[config.mk]
export PLATFORM = asap7
export DESIGN_NAME = pdm_tx_modulator
export DESIGN_NICKNAME = d
export VERILOG_FILES = /design/src/rtl/pdm_pkg.sv /design/src/rtl/pdm_tx_modulator_core.sv /design/src/rtl/pdm_tx_modulator.sv
export SDC_FILE = /design/constraint.sdc
export NUM_CORES = 1
export LEC_CHECK = 0
export BUFFER_PORTS_ARGS = -buffer_cell BUFx2_ASAP7_75t_R
export CAP_MARGIN = 0
export CORE_MARGIN = 1
export CORE_UTILIZATION = 40
export CORNER = TC
export CTS_CLUSTER_DIAMETER = 40
export DETAILED_ROUTE_END_ITERATION = 10
export PLACE_DENSITY = 0.58
export SETUP_SLACK_MARGIN = 2.0
export SYNTH_ARGS = -nofsm -noshare
export SYNTH_HDL_FRONTEND = slang
export SYNTH_SLANG_ARGS = --single-unit
[constraint.sdc]
# times in ps, capacitances in fF
create_clock -name clk -period 3360 [get_ports clk]
set_input_delay 336 -clock clk [delete_from_list [all_inputs] [get_ports clk]]
set_output_delay 336 -clock clk [all_outputs]
set_load 2 [all_outputs]
[src/rtl/pdm_pkg.sv]
// Shared constants and helpers for the PDM transmit modulator.
// Holds the default geometry, the full-scale value and the integrator clamp.
package pdm_pkg;

    localparam int DEFAULT_CLK_DIV = 50;
    localparam int DEFAULT_OSR     = 64;
    localparam int DEFAULT_DATA_W  = 16;
    localparam int DEFAULT_ACC_W   = 24;
    localparam int FS              = 1 << (DEFAULT_DATA_W - 1);

    // Symmetric clamp to +/-(2^(accW-1)-1) on a wide signed intermediate.
    function automatic logic signed [63:0] satAcc(input logic signed [63:0] value,
                                                  input int accW);
        logic signed [63:0] limit;
        limit = (64'sd1 <<< (accW - 1)) - 64'sd1;
        if (value > limit) begin
            satAcc = limit;
        end else if (value < -limit) begin
            satAcc = -limit;
        end else begin
            satAcc = value;
        end
    endfunction

endpackage

[src/rtl/pdm_tx_modulator_core.sv]
// Second-order CIFB sigma-delta core: two clamped integrators, 1-bit quantizer, feedback.
// Advances once per step; with clear it holds the integrators at zero and toggles pdm.
module sigma_delta2_core
    import pdm_pkg::*;
#(
    parameter int DATA_W = DEFAULT_DATA_W,
    parameter int ACC_W  = DEFAULT_ACC_W
) (
    input  logic                     clk,
    input  logic                     reset,
    input  logic                     step,
    input  logic                     clear,
    input  logic signed [DATA_W-1:0] x,
    output logic                     pdm
);

    localparam logic signed [63:0] FULL_SCALE = 64'sd1 <<< (DATA_W - 1);

    logic signed [ACC_W-1:0] i1_q, i1_d;
    logic signed [ACC_W-1:0] i2_q, i2_d;
    logic                    pdm_q, pdm_d;
    logic signed [63:0]      xExt, i1Ext, i2Ext, fb, sum1, sum2;

    // The second integrator consumes the freshly updated first integrator.
    always_comb begin
        xExt  = {{(64 - DATA_W){x[DATA_W-1]}}, x};
        i1Ext = {{(64 - ACC_W){i1_q[ACC_W-1]}}, i1_q};
        i2Ext = {{(64 - ACC_W){i2_q[ACC_W-1]}}, i2_q};
        fb    = pdm_q ? FULL_SCALE : -FULL_SCALE;
        sum1  = satAcc(i1Ext + xExt - fb, ACC_W);
        sum2  = satAcc(i2Ext + sum1 - fb, ACC_W);
        i1_d  = i1_q;
        i2_d  = i2_q;
        pdm_d = pdm_q;
        if (step) begin
            if (clear) begin
                i1_d  = '0;
                i2_d  = '0;
                pdm_d = !pdm_q;
            end else begin
                i1_d  = sum1[ACC_W-1:0];
                i2_d  = sum2[ACC_W-1:0];
                pdm_d = !sum2[63];
            end
        end
    end

    always_ff @(posedge clk) begin
        if (reset) begin
            i1_q  <= '0;
            i2_q  <= '0;
            pdm_q <= 1'b0;
        end else begin
            i1_q  <= i1_d;
            i2_q  <= i2_d;
            pdm_q <= pdm_d;
        end
    end

    assign pdm = pdm_q;

endmodule

[src/rtl/pdm_tx_modulator.sv]
// PCM-to-PDM transmitter: clock divider, bit/sample counters, one-entry holding
// register with ready/valid handshake, and the second-order sigma-delta core.
module pdm_tx_modulator
    import pdm_pkg::*;
#(
    parameter int CLK_DIV = DEFAULT_CLK_DIV,
    parameter int OSR     = DEFAULT_OSR,
    parameter int DATA_W  = DEFAULT_DATA_W,
    parameter int ACC_W   = DEFAULT_ACC_W
) (
    input  logic                     clk,
    input  logic                     reset,
    input  logic                     enable,
    input  logic signed [DATA_W-1:0] in_data,
    input  logic                     in_valid,
    output logic                     in_ready,
    output logic                     pdm_clk_out,
    output logic                     pdm_out,
    output logic                     sample_tick,
    output logic                     underflow
);

    localparam int DIV_W = $clog2(CLK_DIV);
    localparam int BIT_W = $clog2(OSR);
    localparam logic [DIV_W-1:0] DIV_LAST = DIV_W'(CLK_DIV - 1);
    localparam logic [DIV_W-1:0] DIV_HALF = DIV_W'(CLK_DIV / 2);
    localparam logic [DIV_W-1:0] DIV_TICK = DIV_W'(CLK_DIV / 2 - 1);
    localparam logic [BIT_W-1:0] BIT_LAST = BIT_W'(OSR - 1);

    logic [DIV_W-1:0]         divCnt_q, divCnt_d;
    logic [BIT_W-1:0]         bitCnt_q, bitCnt_d;
    logic                     pdmClk_q, pdmClk_d;
    logic                     holdFull_q, holdFull_d;
    logic signed [DATA_W-1:0] holdData_q, holdData_d;
    logic signed [DATA_W-1:0] curSample_q, curSample_d;
    logic                     inReady_q, inReady_d;
    logic                     sampleTick_q, sampleTick_d;
    logic                     underflow_q, underflow_d;
    logic                     bitTick, load, accept;
    logic signed [DATA_W-1:0] coreX;
    logic                     pdmBit;

    // A load sees only the holding state from before this edge, so a same-cycle
    // accept is deferred to the following load.
    always_comb begin
        divCnt_d     = (divCnt_q == DIV_LAST) ? '0 : divCnt_q + 1'b1;
        pdmClk_d     = (divCnt_d < DIV_HALF);
        bitTick      = (divCnt_q == DIV_TICK);
        accept       = in_valid && inReady_q;
        load         = bitTick && enable && (bitCnt_q == BIT_LAST);
        bitCnt_d     = bitCnt_q;
        curSample_d  = curSample_q;
        coreX        = curSample_q;
        holdFull_d   = holdFull_q;
        holdData_d   = holdData_q;
        if (bitTick) begin
            if (!enable || load) begin
                bitCnt_d = '0;
            end else begin
                bitCnt_d = bitCnt_q + 1'b1;
            end
        end
        if (load && holdFull_q) begin
            curSample_d = holdData_q;
            coreX       = holdData_q;
            holdFull_d  = 1'b0;
        end
        if (accept) begin
            holdFull_d = 1'b1;
            holdData_d = in_data;
        end
        sampleTick_d = load && holdFull_q;
        underflow_d  = load && !holdFull_q;
        inReady_d    = !holdFull_d;
    end

    always_ff @(posedge clk) begin
        if (reset) begin
            divCnt_q     <= '0;
            bitCnt_q     <= '0;
            pdmClk_q     <= 1'b0;
            holdFull_q   <= 1'b0;
            holdData_q   <= '0;
            curSample_q  <= '0;
            inReady_q    <= 1'b0;
            sampleTick_q <= 1'b0;
            underflow_q  <= 1'b0;
        end else begin
            divCnt_q     <= divCnt_d;
            bitCnt_q     <= bitCnt_d;
            pdmClk_q     <= pdmClk_d;
            holdFull_q   <= holdFull_d;
            holdData_q   <= holdData_d;
            curSample_q  <= curSample_d;
            inReady_q    <= inReady_d;
            sampleTick_q <= sampleTick_d;
            underflow_q  <= underflow_d;
        end
    end

    sigma_delta2_core #(
        .DATA_W(DATA_W),
        .ACC_W (ACC_W)
    ) u_core (
        .clk  (clk),
        .reset(reset),
        .step (bitTick),
        .clear(!enable),
        .x    (coreX),
        .pdm  (pdmBit)
    );

    assign in_ready    = inReady_q;
    assign pdm_clk_out = pdmClk_q;
    assign pdm_out     = pdmBit;
    assign sample_tick = sampleTick_q;
    assign underflow   = underflow_q;

endmodule
==> results_dict.tcl, run 1 <==
set metrics [dict create \
    status "finished, final reports clean" \
    wl_m4_um 286 \
    p_int_w 0.0000456 \
    grt-ovfl-total 0 \
    chipWidth_um 22.0 \
    multi_input_area_um2 122 \
    max_cap_violations 0 \
    synthArstFlopShare_pct 0 \
    p_per_area_mw_per_mm2 382 \
    core_um2 393 \
    slowest_stage "OR5x1" \
    ir_drop_v 0.000170 \
    cp_max_fo 25 \
    io_pins 25 \
    path_class "input port to register" \
    seq_area_frac_synth_pct 17.9 \
    path_common_cell "OR5x1" \
    diodes 0 \
    grt_first_pass_wirelength_um 6020 \
    total_power_w 0.0000620 \
    fillers 1952 \
    area_growth_pct 1.77 \
    worst_clock_skew_ps 6.33 \
    dominantRegCellSynth "DFFHQNx1" \
    yosysTopAreaCellShare_pct 17.9 \
    ys_ff_latch 98 \
    synth_top_cell_by_area "DFFHQNx1" \
    via_count 12600 \
    hold_buffers 0 \
    swShare_pct 26.1 \
    finalSetupViolCount 0 \
    hold_class "register to register" \
    synth_area_leaders "DFFHQNx1 (18%), XNOR2x2 (8.0%), AO21x1 (6.0%), AND3x1 (4.9%), OAI21x1 (4.6%)" \
    cts_inserted_buffers 9 \
    p_sw_w 0.0000161 \
    period_needed_ps 1800 \
    start_util_pct 40.6 \
    place.gp.congestion 0.604 \
    cp-start-kind "input port" \
    cts-root-buf "BUFx4" \
    clock_latency_ps 73 \
    arrival_ps 1866 \
    dr.pass1.iters 4 \
    drtIter0Drc 249 \
    fin_crit_sh_pct 53.6 \
    vias_per_cell 8.71 \
    power_frac_seq_pct 57.7 \
    rsz0062_at_grt "no" \
    wl_m3_um 2000 \
    ant_nets 0 \
    power_leakage_nw 178 \
    die_y_um 22.0 \
    combPwrFrac_pct 5.8 \
    slew_violations 0 \
    tightest_slew_ps 280 \
    synth.avg_cell_area_um2 0.120 \
    synthesis.area_um2 159 \
    synth_cells 1329 \
    row_count 73 \
    dp_hpwl_um 3040 \
    final_nets 1326 \
    synth.distinct_cells 46 \
    path_clk_slew_ps 31 \
    final_common_cell "AO21x1" \
    dieArea_um2 482 \
    hold_viol_final 0 \
    drive_gt1_share_pct 34.1 \
    wl_m2_um 1650 \
    cts.sinks 98 \
    postCtsSetupRepairBufs 0 \
    critPathRequiredTime_ps 3426 \
    wl_per_cell_um 2.76 \
    gr-usage-all-layers_pct 9.85 \
    yosysWarnings 1 \
    post-route-drc-count 0 \
    max-slew-margin-rel_pct 12.5 \
    portBuffers 24 \
    clockBufferDepth 2 \
    htreeDepth 3 \
    totalWireLength_um 4000 \
    layout.area.seq_um2 28.6 \
    cts_resized 0 \
    p_clk_share_pct 36.5 \
    grt_pass1_vias 11000 \
    grt_max_degree 67 \
    tns_ps 0 \
    syn_nets 1359 \
    cts_tree "done" \
    fmax_mhz 556 \
    layout_common_cells "AO21x1 (109), DFFHQNx1 (98), AND3x1 (89)" \
    cpPeakStageDelay_ps 125 \
    cp-end-kind "register" \
]
-- worst paths after layout --
path                            cells past startpoint        endpoint  slack, ps   startpoint
worst max register to register                     29  u_core.i2_q[2]       1749  divCnt_q[3]
worst max-delay path                               30  u_core.i2_q[2]       1560       enable
worst min-delay path                                1       underflow         63   holdFull_q
worst min register to register                      1       underflow         63   holdFull_q
-- per-stage QoR --
stage          hold slack, ps  std cells  worst slack (ps)  util, %  area [µm²]
2_1_floorplan            59.3       1329              1779        -         159
3_3_place_gp             63.1       1431              1539     40.8         160
3_5_place_dp             63.0       1431              1520     40.8         160
4_1_cts                  63.1       1447              1599     41.3         162
5_1_grt                  66.1       1447              1539     41.3         162
6_report                 62.8       1447              1560     41.3         162
-- flip-flops by register name (all words and copies together), names as in the netlist --
| signal | flops |
|---|---|
| curSample_q | 16 |
| divCnt_q | 6 |
| u_core.i2_q | 24 |
| sample_tick | 1 |
| holdData_q | 16 |
| holdFull_q | 1 |
| u_core.i1_q | 24 |
| in_ready | 1 |
| underflow | 1 |
| pdm_clk_out | 1 |
| bitCnt_q | 6 |
| u_core.pdm | 1 |
-- logic make-up after synthesis --
kind of cell	Yosys count	synth area share [%]
AOI/OAI and AO/OA	420	31.4
xor gates and xnor gates	107	10.8
adders and majority gates	33	3.17
buffers and inverters	153	5.69
DFF	98	17.9
and+or+nand+nor	518	31.0
-- power by group through the flow --
stage	logic [W]	clock network [W]	registers, W
2_1_floorplan	0.00000299	0	0.0000371
6_report	0.00000357	0.0000226	0.0000358
3_5_place_dp	0.00000358	0	0.0000373
4_1_cts	0.00000360	0.0000232	0.0000358
3_3_place_gp	0.00000355	0	0.0000373
5_1_grt	0.00000378	0.0000240	0.0000358
-- synth_stat cells, drive strengths merged (7+ instances only) --
cell type and n:
OR3 61, NAND2 81, AND4 32, OAI21 63
MAJ 23, AND5 11, INV 80, XNOR2 81
AO21 109, XOR2 26, AO221 11, OAI22 11
DFFHQN 98, OR4 32, FA 10, OA31 10
AND3 90, NOR3 17, OR2 43, AND2 77
NOR2 49, NAND3 8, AO22 7, BUF 73
AOI21 32, AOI22 12, OA211 62, OA21 48
AOI211 14, OR5 17, AO32 16
-- cell type report --
type | instances | share of cell area, %
multi-input cells | 1078 | 75.1
flip-flops and latches | 98 | 17.6
well taps | 146 | 2.62
inverters | 80 | 2.18
repair buffers | 29 | 1.35
clock buffers | 12 | 0.926
clock inverters | 4 | 0.243
-- worst max-delay path: cells and delay by family --
kind                     cells  cell delay, ps
AND/OR/NAND/NOR             12             629
buffers and inverters        3             104
XOR/XNOR                     1              49
adder cells (fa/ha/maj)      2             216
AO/OA/AOI/OAI               12             495
-- routing by layer --
layer	track usage [%]	up-vias	part of all wire, %
M7	0	-	0
M6	0	0	0
M5	1.53	0	1.4
M4	1.88	53	7.2
M3	20.3	595	50
M2	23.9	7176	41
M1	-	4786	-
No activity file was read; power rests on OpenSTA's default activity.
==> run 2: changes to the inputs <==
- ABC_AREA: default -> 1
- PLACE_DENSITY: 0.58 -> 0.6
- clock period: 3360 -> 1640 ps (I/O delays scaled with it)
==> run 2 against run 1 <==
Net effect:
- flip-flop and latch count stayed put
- critical path type is now register to register
- die area is 12% higher
- non-clock buffer count is 8 higher
- combinational power grew to 2.9 times the previous value
- worst hold slack worse by 0.71 ps
- register-to-register slack worse by 1600 ps
- setup slack worse by 1400 ps
- routed wire length is 2.2% lower
- clock power is 97% higher
- largest cell class unchanged
==> results_dict.tcl, run 2 <==
set metrics [dict create \
    synth.avg_cell_area_um2 0.112 \
    min-delay-start "bitCnt_q[5]" \
    grt_pass1_vias 12000 \
    final_common_cell "INVx1" \
    cts_resized 0 \
    area_growth_pct 1.94 \
    vias_per_cell 7.29 \
    finalSetupViolCount 0 \
    dp_hpwl_um 3210 \
    grt_max_degree 62 \
    dominantRegCellSynth "DFFHQNx1" \
    r2r-end "u_core.i2_q[18]" \
    tightest_slew_ps 251 \
    max-slew-margin-rel_pct 21.5 \
    cpPeakStageDelay_ps 83 \
    drive_gt1_share_pct 17.3 \
    top_layer "M5" \
    hold_viol_final 0 \
    tns_ps 0 \
    wl_m3_um 2050 \
    cp-start-kind "register" \
    max_cap_violations 0 \
    power_leakage_nw 187 \
    chipWidth_um 23.3 \
    synth_area_leaders "DFFHQNx1 (16%), AOI21x1 (14%), OAI21x1 (13%), NOR2x1 (9.5%), NAND2x1 (7.9%)" \
    clock_latency_ps 72 \
    core_um2 447 \
    slew_violations 0 \
    arrival_ps 1509 \
    fmax_mhz 688 \
    htreeDepth 3 \
    hold_buffers 0 \
    dpl_worst_slack_ps 135 \
    place.gp.congestion 0.621 \
    reg.largest.list "u_core.i1_q x24, u_core.i2_q x24" \
    status "finished, final reports clean" \
    synthesis.area_um2 181 \
    p_per_area_mw_per_mm2 694 \
    slowest_stage "NOR2x2" \
    post-route-util_pct 41.2 \
    wl_per_cell_um 2.22 \
    syn_nets 1639 \
    fillers 2235 \
    clockBufferDepth 2 \
    yosysWarnings 1 \
    post-route-drc-count 0 \
    path_clk_slew_ps 33 \
    drtIter0Drc 136 \
    cts-root-buf "BUFx4" \
    grt-ovfl-total 0 \
    ys_ff_latch 98 \
    grt_first_pass_wirelength_um 6180 \
    portBuffers 24 \
    diodes 0 \
    period_needed_ps 1454 \
    synthArstFlopShare_pct 0 \
    worst_slack_ps 186 \
    cp-end-kind "register" \
    dr.pass1.iters 3 \
    yosys-top-cells-count "INVx1 (229), AOI21x1 (217), OAI21x1 (205)" \
    gr-usage-all-layers_pct 8.90 \
    wl_m4_um 237 \
    postCtsSetupRepairBufs 0 \
    yosysTopAreaCellShare_pct 15.8 \
    layout_common_cells "INVx1 (227), AOI21x1 (217), OAI21x1 (205)" \
    totalWireLength_um 3910 \
    synth_top_cell_by_area "DFFHQNx1" \
    start_util_pct 40.4 \
    cts.sinks 98 \
    seq_area_frac_synth_pct 15.8 \
    rrSetupSlack_ps 186 \
    whs_endpoint "bitCnt_q[5]" \
    rr_worst_depth 36 \
    final_nets 1629 \
    ant_nets 0 \
    row_count 78 \
    cts_inserted_buffers 9 \
    crit_buf_inv 6 \
    hold_depth 1 \
    cp_max_fo 30 \
    critPathRequiredTime_ps 1695 \
    rsz0062_at_grt "no" \
    place_area_um2 182 \
    worst_clock_skew_ps 5.88 \
    ir_drop_v 0.000422 \
    r2r_start "bitCnt_q[0]" \
    io_pins 25 \
    cp_top_family "simple AND/OR/NAND/NOR gates" \
    wl_m2_um 1580 \
    cts_tree "done" \
    via_count 12800 \
    path_class "register to register" \
    synth.distinct_cells 39 \
    fin_crit_sh_pct 88.7 \
    die_y_um 23.3 \
    hold_class "register to register" \
    synth_cells 1609 \
    final_cell_area_um2 184 \
    yosysMostFrequentCell "INVx1" \
    dieArea_um2 541 \
]
run 2: cell count changes after synthesis, sizes merged, moves of 32 or more:
cell   before  now
AOI21      32  217
AND3       90   31
XNOR2      81    6
OR3        61    3
INV        80  238
OR4        32    0
OR2        43    6
NAND3       8   78
NOR2       49  206
OAI21      63  205
OA211      62    4
NAND2      81  175
XOR2       26   59
AO21      109   60
run 2: kinds of logic (layout without fill, tap and decap cells):
family	count (synthesis)	count (layout)	synth area share (%)
xor gates and xnor gates	65	65	5.78
and+or+nand+nor	595	595	34.2
AOI/OAI and AO/OA	544	544	33.9
adders and majority gates	11	11	1.20
buffers and inverters	296	291	9.05
DFF	98	98	15.8
run 2: worst max-delay path by stage:
stage / start / end / slack, ps / depth (start not counted)
finish: bitCnt_q[0] / u_core.i2_q[18] / 186 / 36
global route: bitCnt_q[0] / u_core.i2_q[0] / 129 / 41
CTS: bitCnt_q[0] / u_core.i2_q[0] / 199 / 41
detailed placement: enable / u_core.i2_q[0] / 135 / 40
global placement: enable / u_core.i2_q[0] / 153 / 40
floorplan: enable / u_core.i2_q[7] / 389 / 42
run 2: layout make-up:
cell class                 instances  area [µm²]  share of cell area [%]
multi-input combinational       1215         136                    73.7
sequential                        98        28.6                    15.5
inverter                         238        10.6                    5.75
tap                              156        4.55                    2.47
timing repair buffer              37        2.89                    1.57
clock buffer                      12        1.40                   0.760
clock inverter                     4       0.408                   0.222
run 2: report_power, final:
group          internal [W]  leakage, nW  switching, W
combinational    0.00000348          163    0.00000685
sequential        0.0000717         21.6   0.000000993
clock             0.0000172         2.27     0.0000274
run 2: through the flow:
step / total power (W) / std cells / hold slack, ps
finish: 0.000128 / 1760 / 62.1
global route: 0.000131 / 1760 / 65.8
CTS: 0.000129 / 1760 / 62.4
detailed placement: 0.0000864 / 1744 / 63.1
global placement: 0.0000863 / 1744 / 63.6
floorplan: 0.0000849 / 1609 / 59.5
run 2: layer usage:
layer  track usage (%)  vias to the layer above
M4                1.58                       27
M6                   0                        0
M5                1.07                        0
M7                   0                        -
M2                20.6                     7147
M3                19.5                      454
M1                   -                     5197
==> run 3: changes to the inputs <==
- ABC_AREA: 1 -> default
- REMOVE_ABC_BUFFERS: default -> 1
==> run 3 against run 2 <==
Net effect:
- cell area shrank 11%
- combinational power down 32%
- critical path type unchanged
- largest power group unchanged
- global-route usage up 0.68 points
- clock skew rose by 1.3 ps
- setup slack worse by 70 ps
- critical endpoint is now u_core.i2_q[14]
- non-clock buffer count decreased by 2
- clock-buffer cell count shrank 2
- routed wire length is 0.95% lower
==> results_dict.tcl, run 3 (same netlist as run 1, synthesis figures left out) <==
set metrics [dict create \
    status "finished, final reports clean" \
    hold_viol_final 0 \
    clock_latency_ps 74 \
    grt_max_degree 45 \
    cpPeakStageDelay_ps 111 \
    path_clk_slew_ps 34 \
    die_y_um 22.0 \
    reg.largest.list "u_core.i1_q x24, u_core.i2_q x24" \
    diodes 0 \
    totalWireLength_um 3870 \
    tns_ps 0 \
    dpl_worst_slack_ps 70.0 \
    vias_per_cell 8.61 \
    worst_slack_ps 116 \
    finalSetupViolCount 0 \
    area_growth_pct 2.60 \
    dp_hpwl_um 3000 \
    final_nets 1332 \
    dr.pass1.iters 6 \
    final_common_cell "AO21x1" \
    cts-root-buf "BUFx4" \
    post-route-drc-count 0 \
    cp-end-kind "register" \
    slew_violations 0 \
    cts_inserted_buffers 9 \
    drtIter0Drc 317 \
    drive_gt1_share_pct 34.4 \
    wl_m4_um 247 \
    via_count 12500 \
    grt_pass1_vias 10900 \
    slowest_stage "OR5x1" \
    gr-usage-all-layers_pct 9.59 \
    cts_tree "done" \
    wl_m2_um 1660 \
    portBuffers 24 \
    r2r_start "bitCnt_q[0]" \
    row_count 73 \
    worst_clock_skew_ps 7.20 \
    place.gp.congestion 0.639 \
    grt-ovfl-total 0 \
    fin_crit_sh_pct 92.9 \
    dieArea_um2 482 \
    chipWidth_um 22.0 \
    finalHoldWorstSlack_ps 61.8 \
    core_um2 393 \
    hold_class "register to register" \
    cts_resized 0 \
    cp_max_fo 27 \
    layout_common_cells "AO21x1 (109), DFFHQNx1 (98), AND3x1 (89)" \
    fmax_mhz 656 \
    arrival_ps 1592 \
    r2r-end "u_core.i2_q[14]" \
    rsz0062_at_grt "no" \
    max_cap_violations 0 \
    clockBufferDepth 2 \
    wl_m3_um 1900 \
    cts.sinks 98 \
    io_pins 25 \
    start_util_pct 40.6 \
    min-delay-start "holdFull_q" \
    critPathRequiredTime_ps 1709 \
    htreeDepth 3 \
    whs_endpoint "underflow" \
    hold_buffers 0 \
    wl_per_cell_um 2.66 \
    path_class "register to register" \
    p_per_area_mw_per_mm2 795 \
    hold_depth 1 \
    grt_first_pass_wirelength_um 5890 \
    ant_nets 0 \
    fillers 1983 \
    max-slew-margin-rel_pct 19.5 \
    ir_drop_v 0.000427 \
    period_needed_ps 1524 \
    cp-start-kind "register" \
    tightest_slew_ps 258 \
    power_leakage_nw 179 \
    rrSetupSlack_ps 116 \
    postCtsSetupRepairBufs 0 \
    rr_worst_depth 34 \
]
-- run 3: changes by cell type in the layout (fill, tap and decap cells not counted), sizes merged, moves of 49 or more --
cell and change:
OAI21 -142, INV -159, AO21 +49, AOI21 -185, OA211 +58, OR3 +58
XNOR2 +75, NOR2 -157, NAND2 -94, AND3 +59, NAND3 -70
-- run 3: final cells by class --
type                    instances  area [µm²]  share of cell area [%]
multi-input cells            1078         122                    74.4
clock inverters                 6        1.34                   0.820
clock buffers                  10        1.36                   0.829
repair buffers                 35        2.71                    1.66
flip-flops and latches         98        28.6                    17.5
inverters                      80        3.54                    2.17
well taps                     146        4.26                    2.60
-- run 3: power breakdown --
part           switching (W)   total [W]  internal, W
Combinational     0.00000374  0.00000711   0.00000321
Clock              0.0000307   0.0000497    0.0000190
Sequential        0.00000148   0.0000731    0.0000716
Total              0.0000359    0.000130    0.0000939
-- run 3: worst max path at each step --
| stage | startpoint | endpoint | slack, ps | cells past startpoint |
|---|---|---|---|---|
| finish | bitCnt_q[0] | u_core.i2_q[14] | 116 | 34 |
| global placement | enable | u_core.i2_q[7] | 90 | 32 |
| detailed placement | enable | u_core.i2_q[7] | 70 | 32 |
| global route | bitCnt_q[0] | u_core.i2_q[7] | 70 | 31 |
| CTS | bitCnt_q[0] | u_core.i2_q[7] | 134 | 33 |
| floorplan | enable | u_core.i2_q[11] | 166 | 31 |
-- run 3: layer usage --
metal  track usage, %  share of wire, %  vias up
M7                  0                 0        -
M1                  -                 -     4799
M5               1.58               1.4        2
M3               19.4                49      583
M6                  0                 0        0
M2               23.5                43     7093
M4               1.84               6.4       36
-- run 3: worst max-delay path: cells and delay by family, from the launching register on --
kind,cells,cell delay [ps]
AO/OA/AOI/OAI,8,299
XOR/XNOR,2,67
adder cells (fa/ha/maj),2,85
buffers and inverters,3,145
flip-flops,1,70
AND/OR/NAND/NOR,19,824
-- run 3: per-stage QoR --
step | cell area [µm²] | util, % | total power, W | instances
2_1_floorplan | 154 | - | 0.0000808 | 1256
3_3_place_gp | 161 | 41.0 | 0.0000834 | 1437
3_5_place_dp | 161 | 41.0 | 0.0000834 | 1437
4_1_cts | 164 | 41.6 | 0.000131 | 1453
5_1_grt | 164 | 41.6 | 0.000133 | 1453
6_report | 164 | 41.6 | 0.000130 | 1453
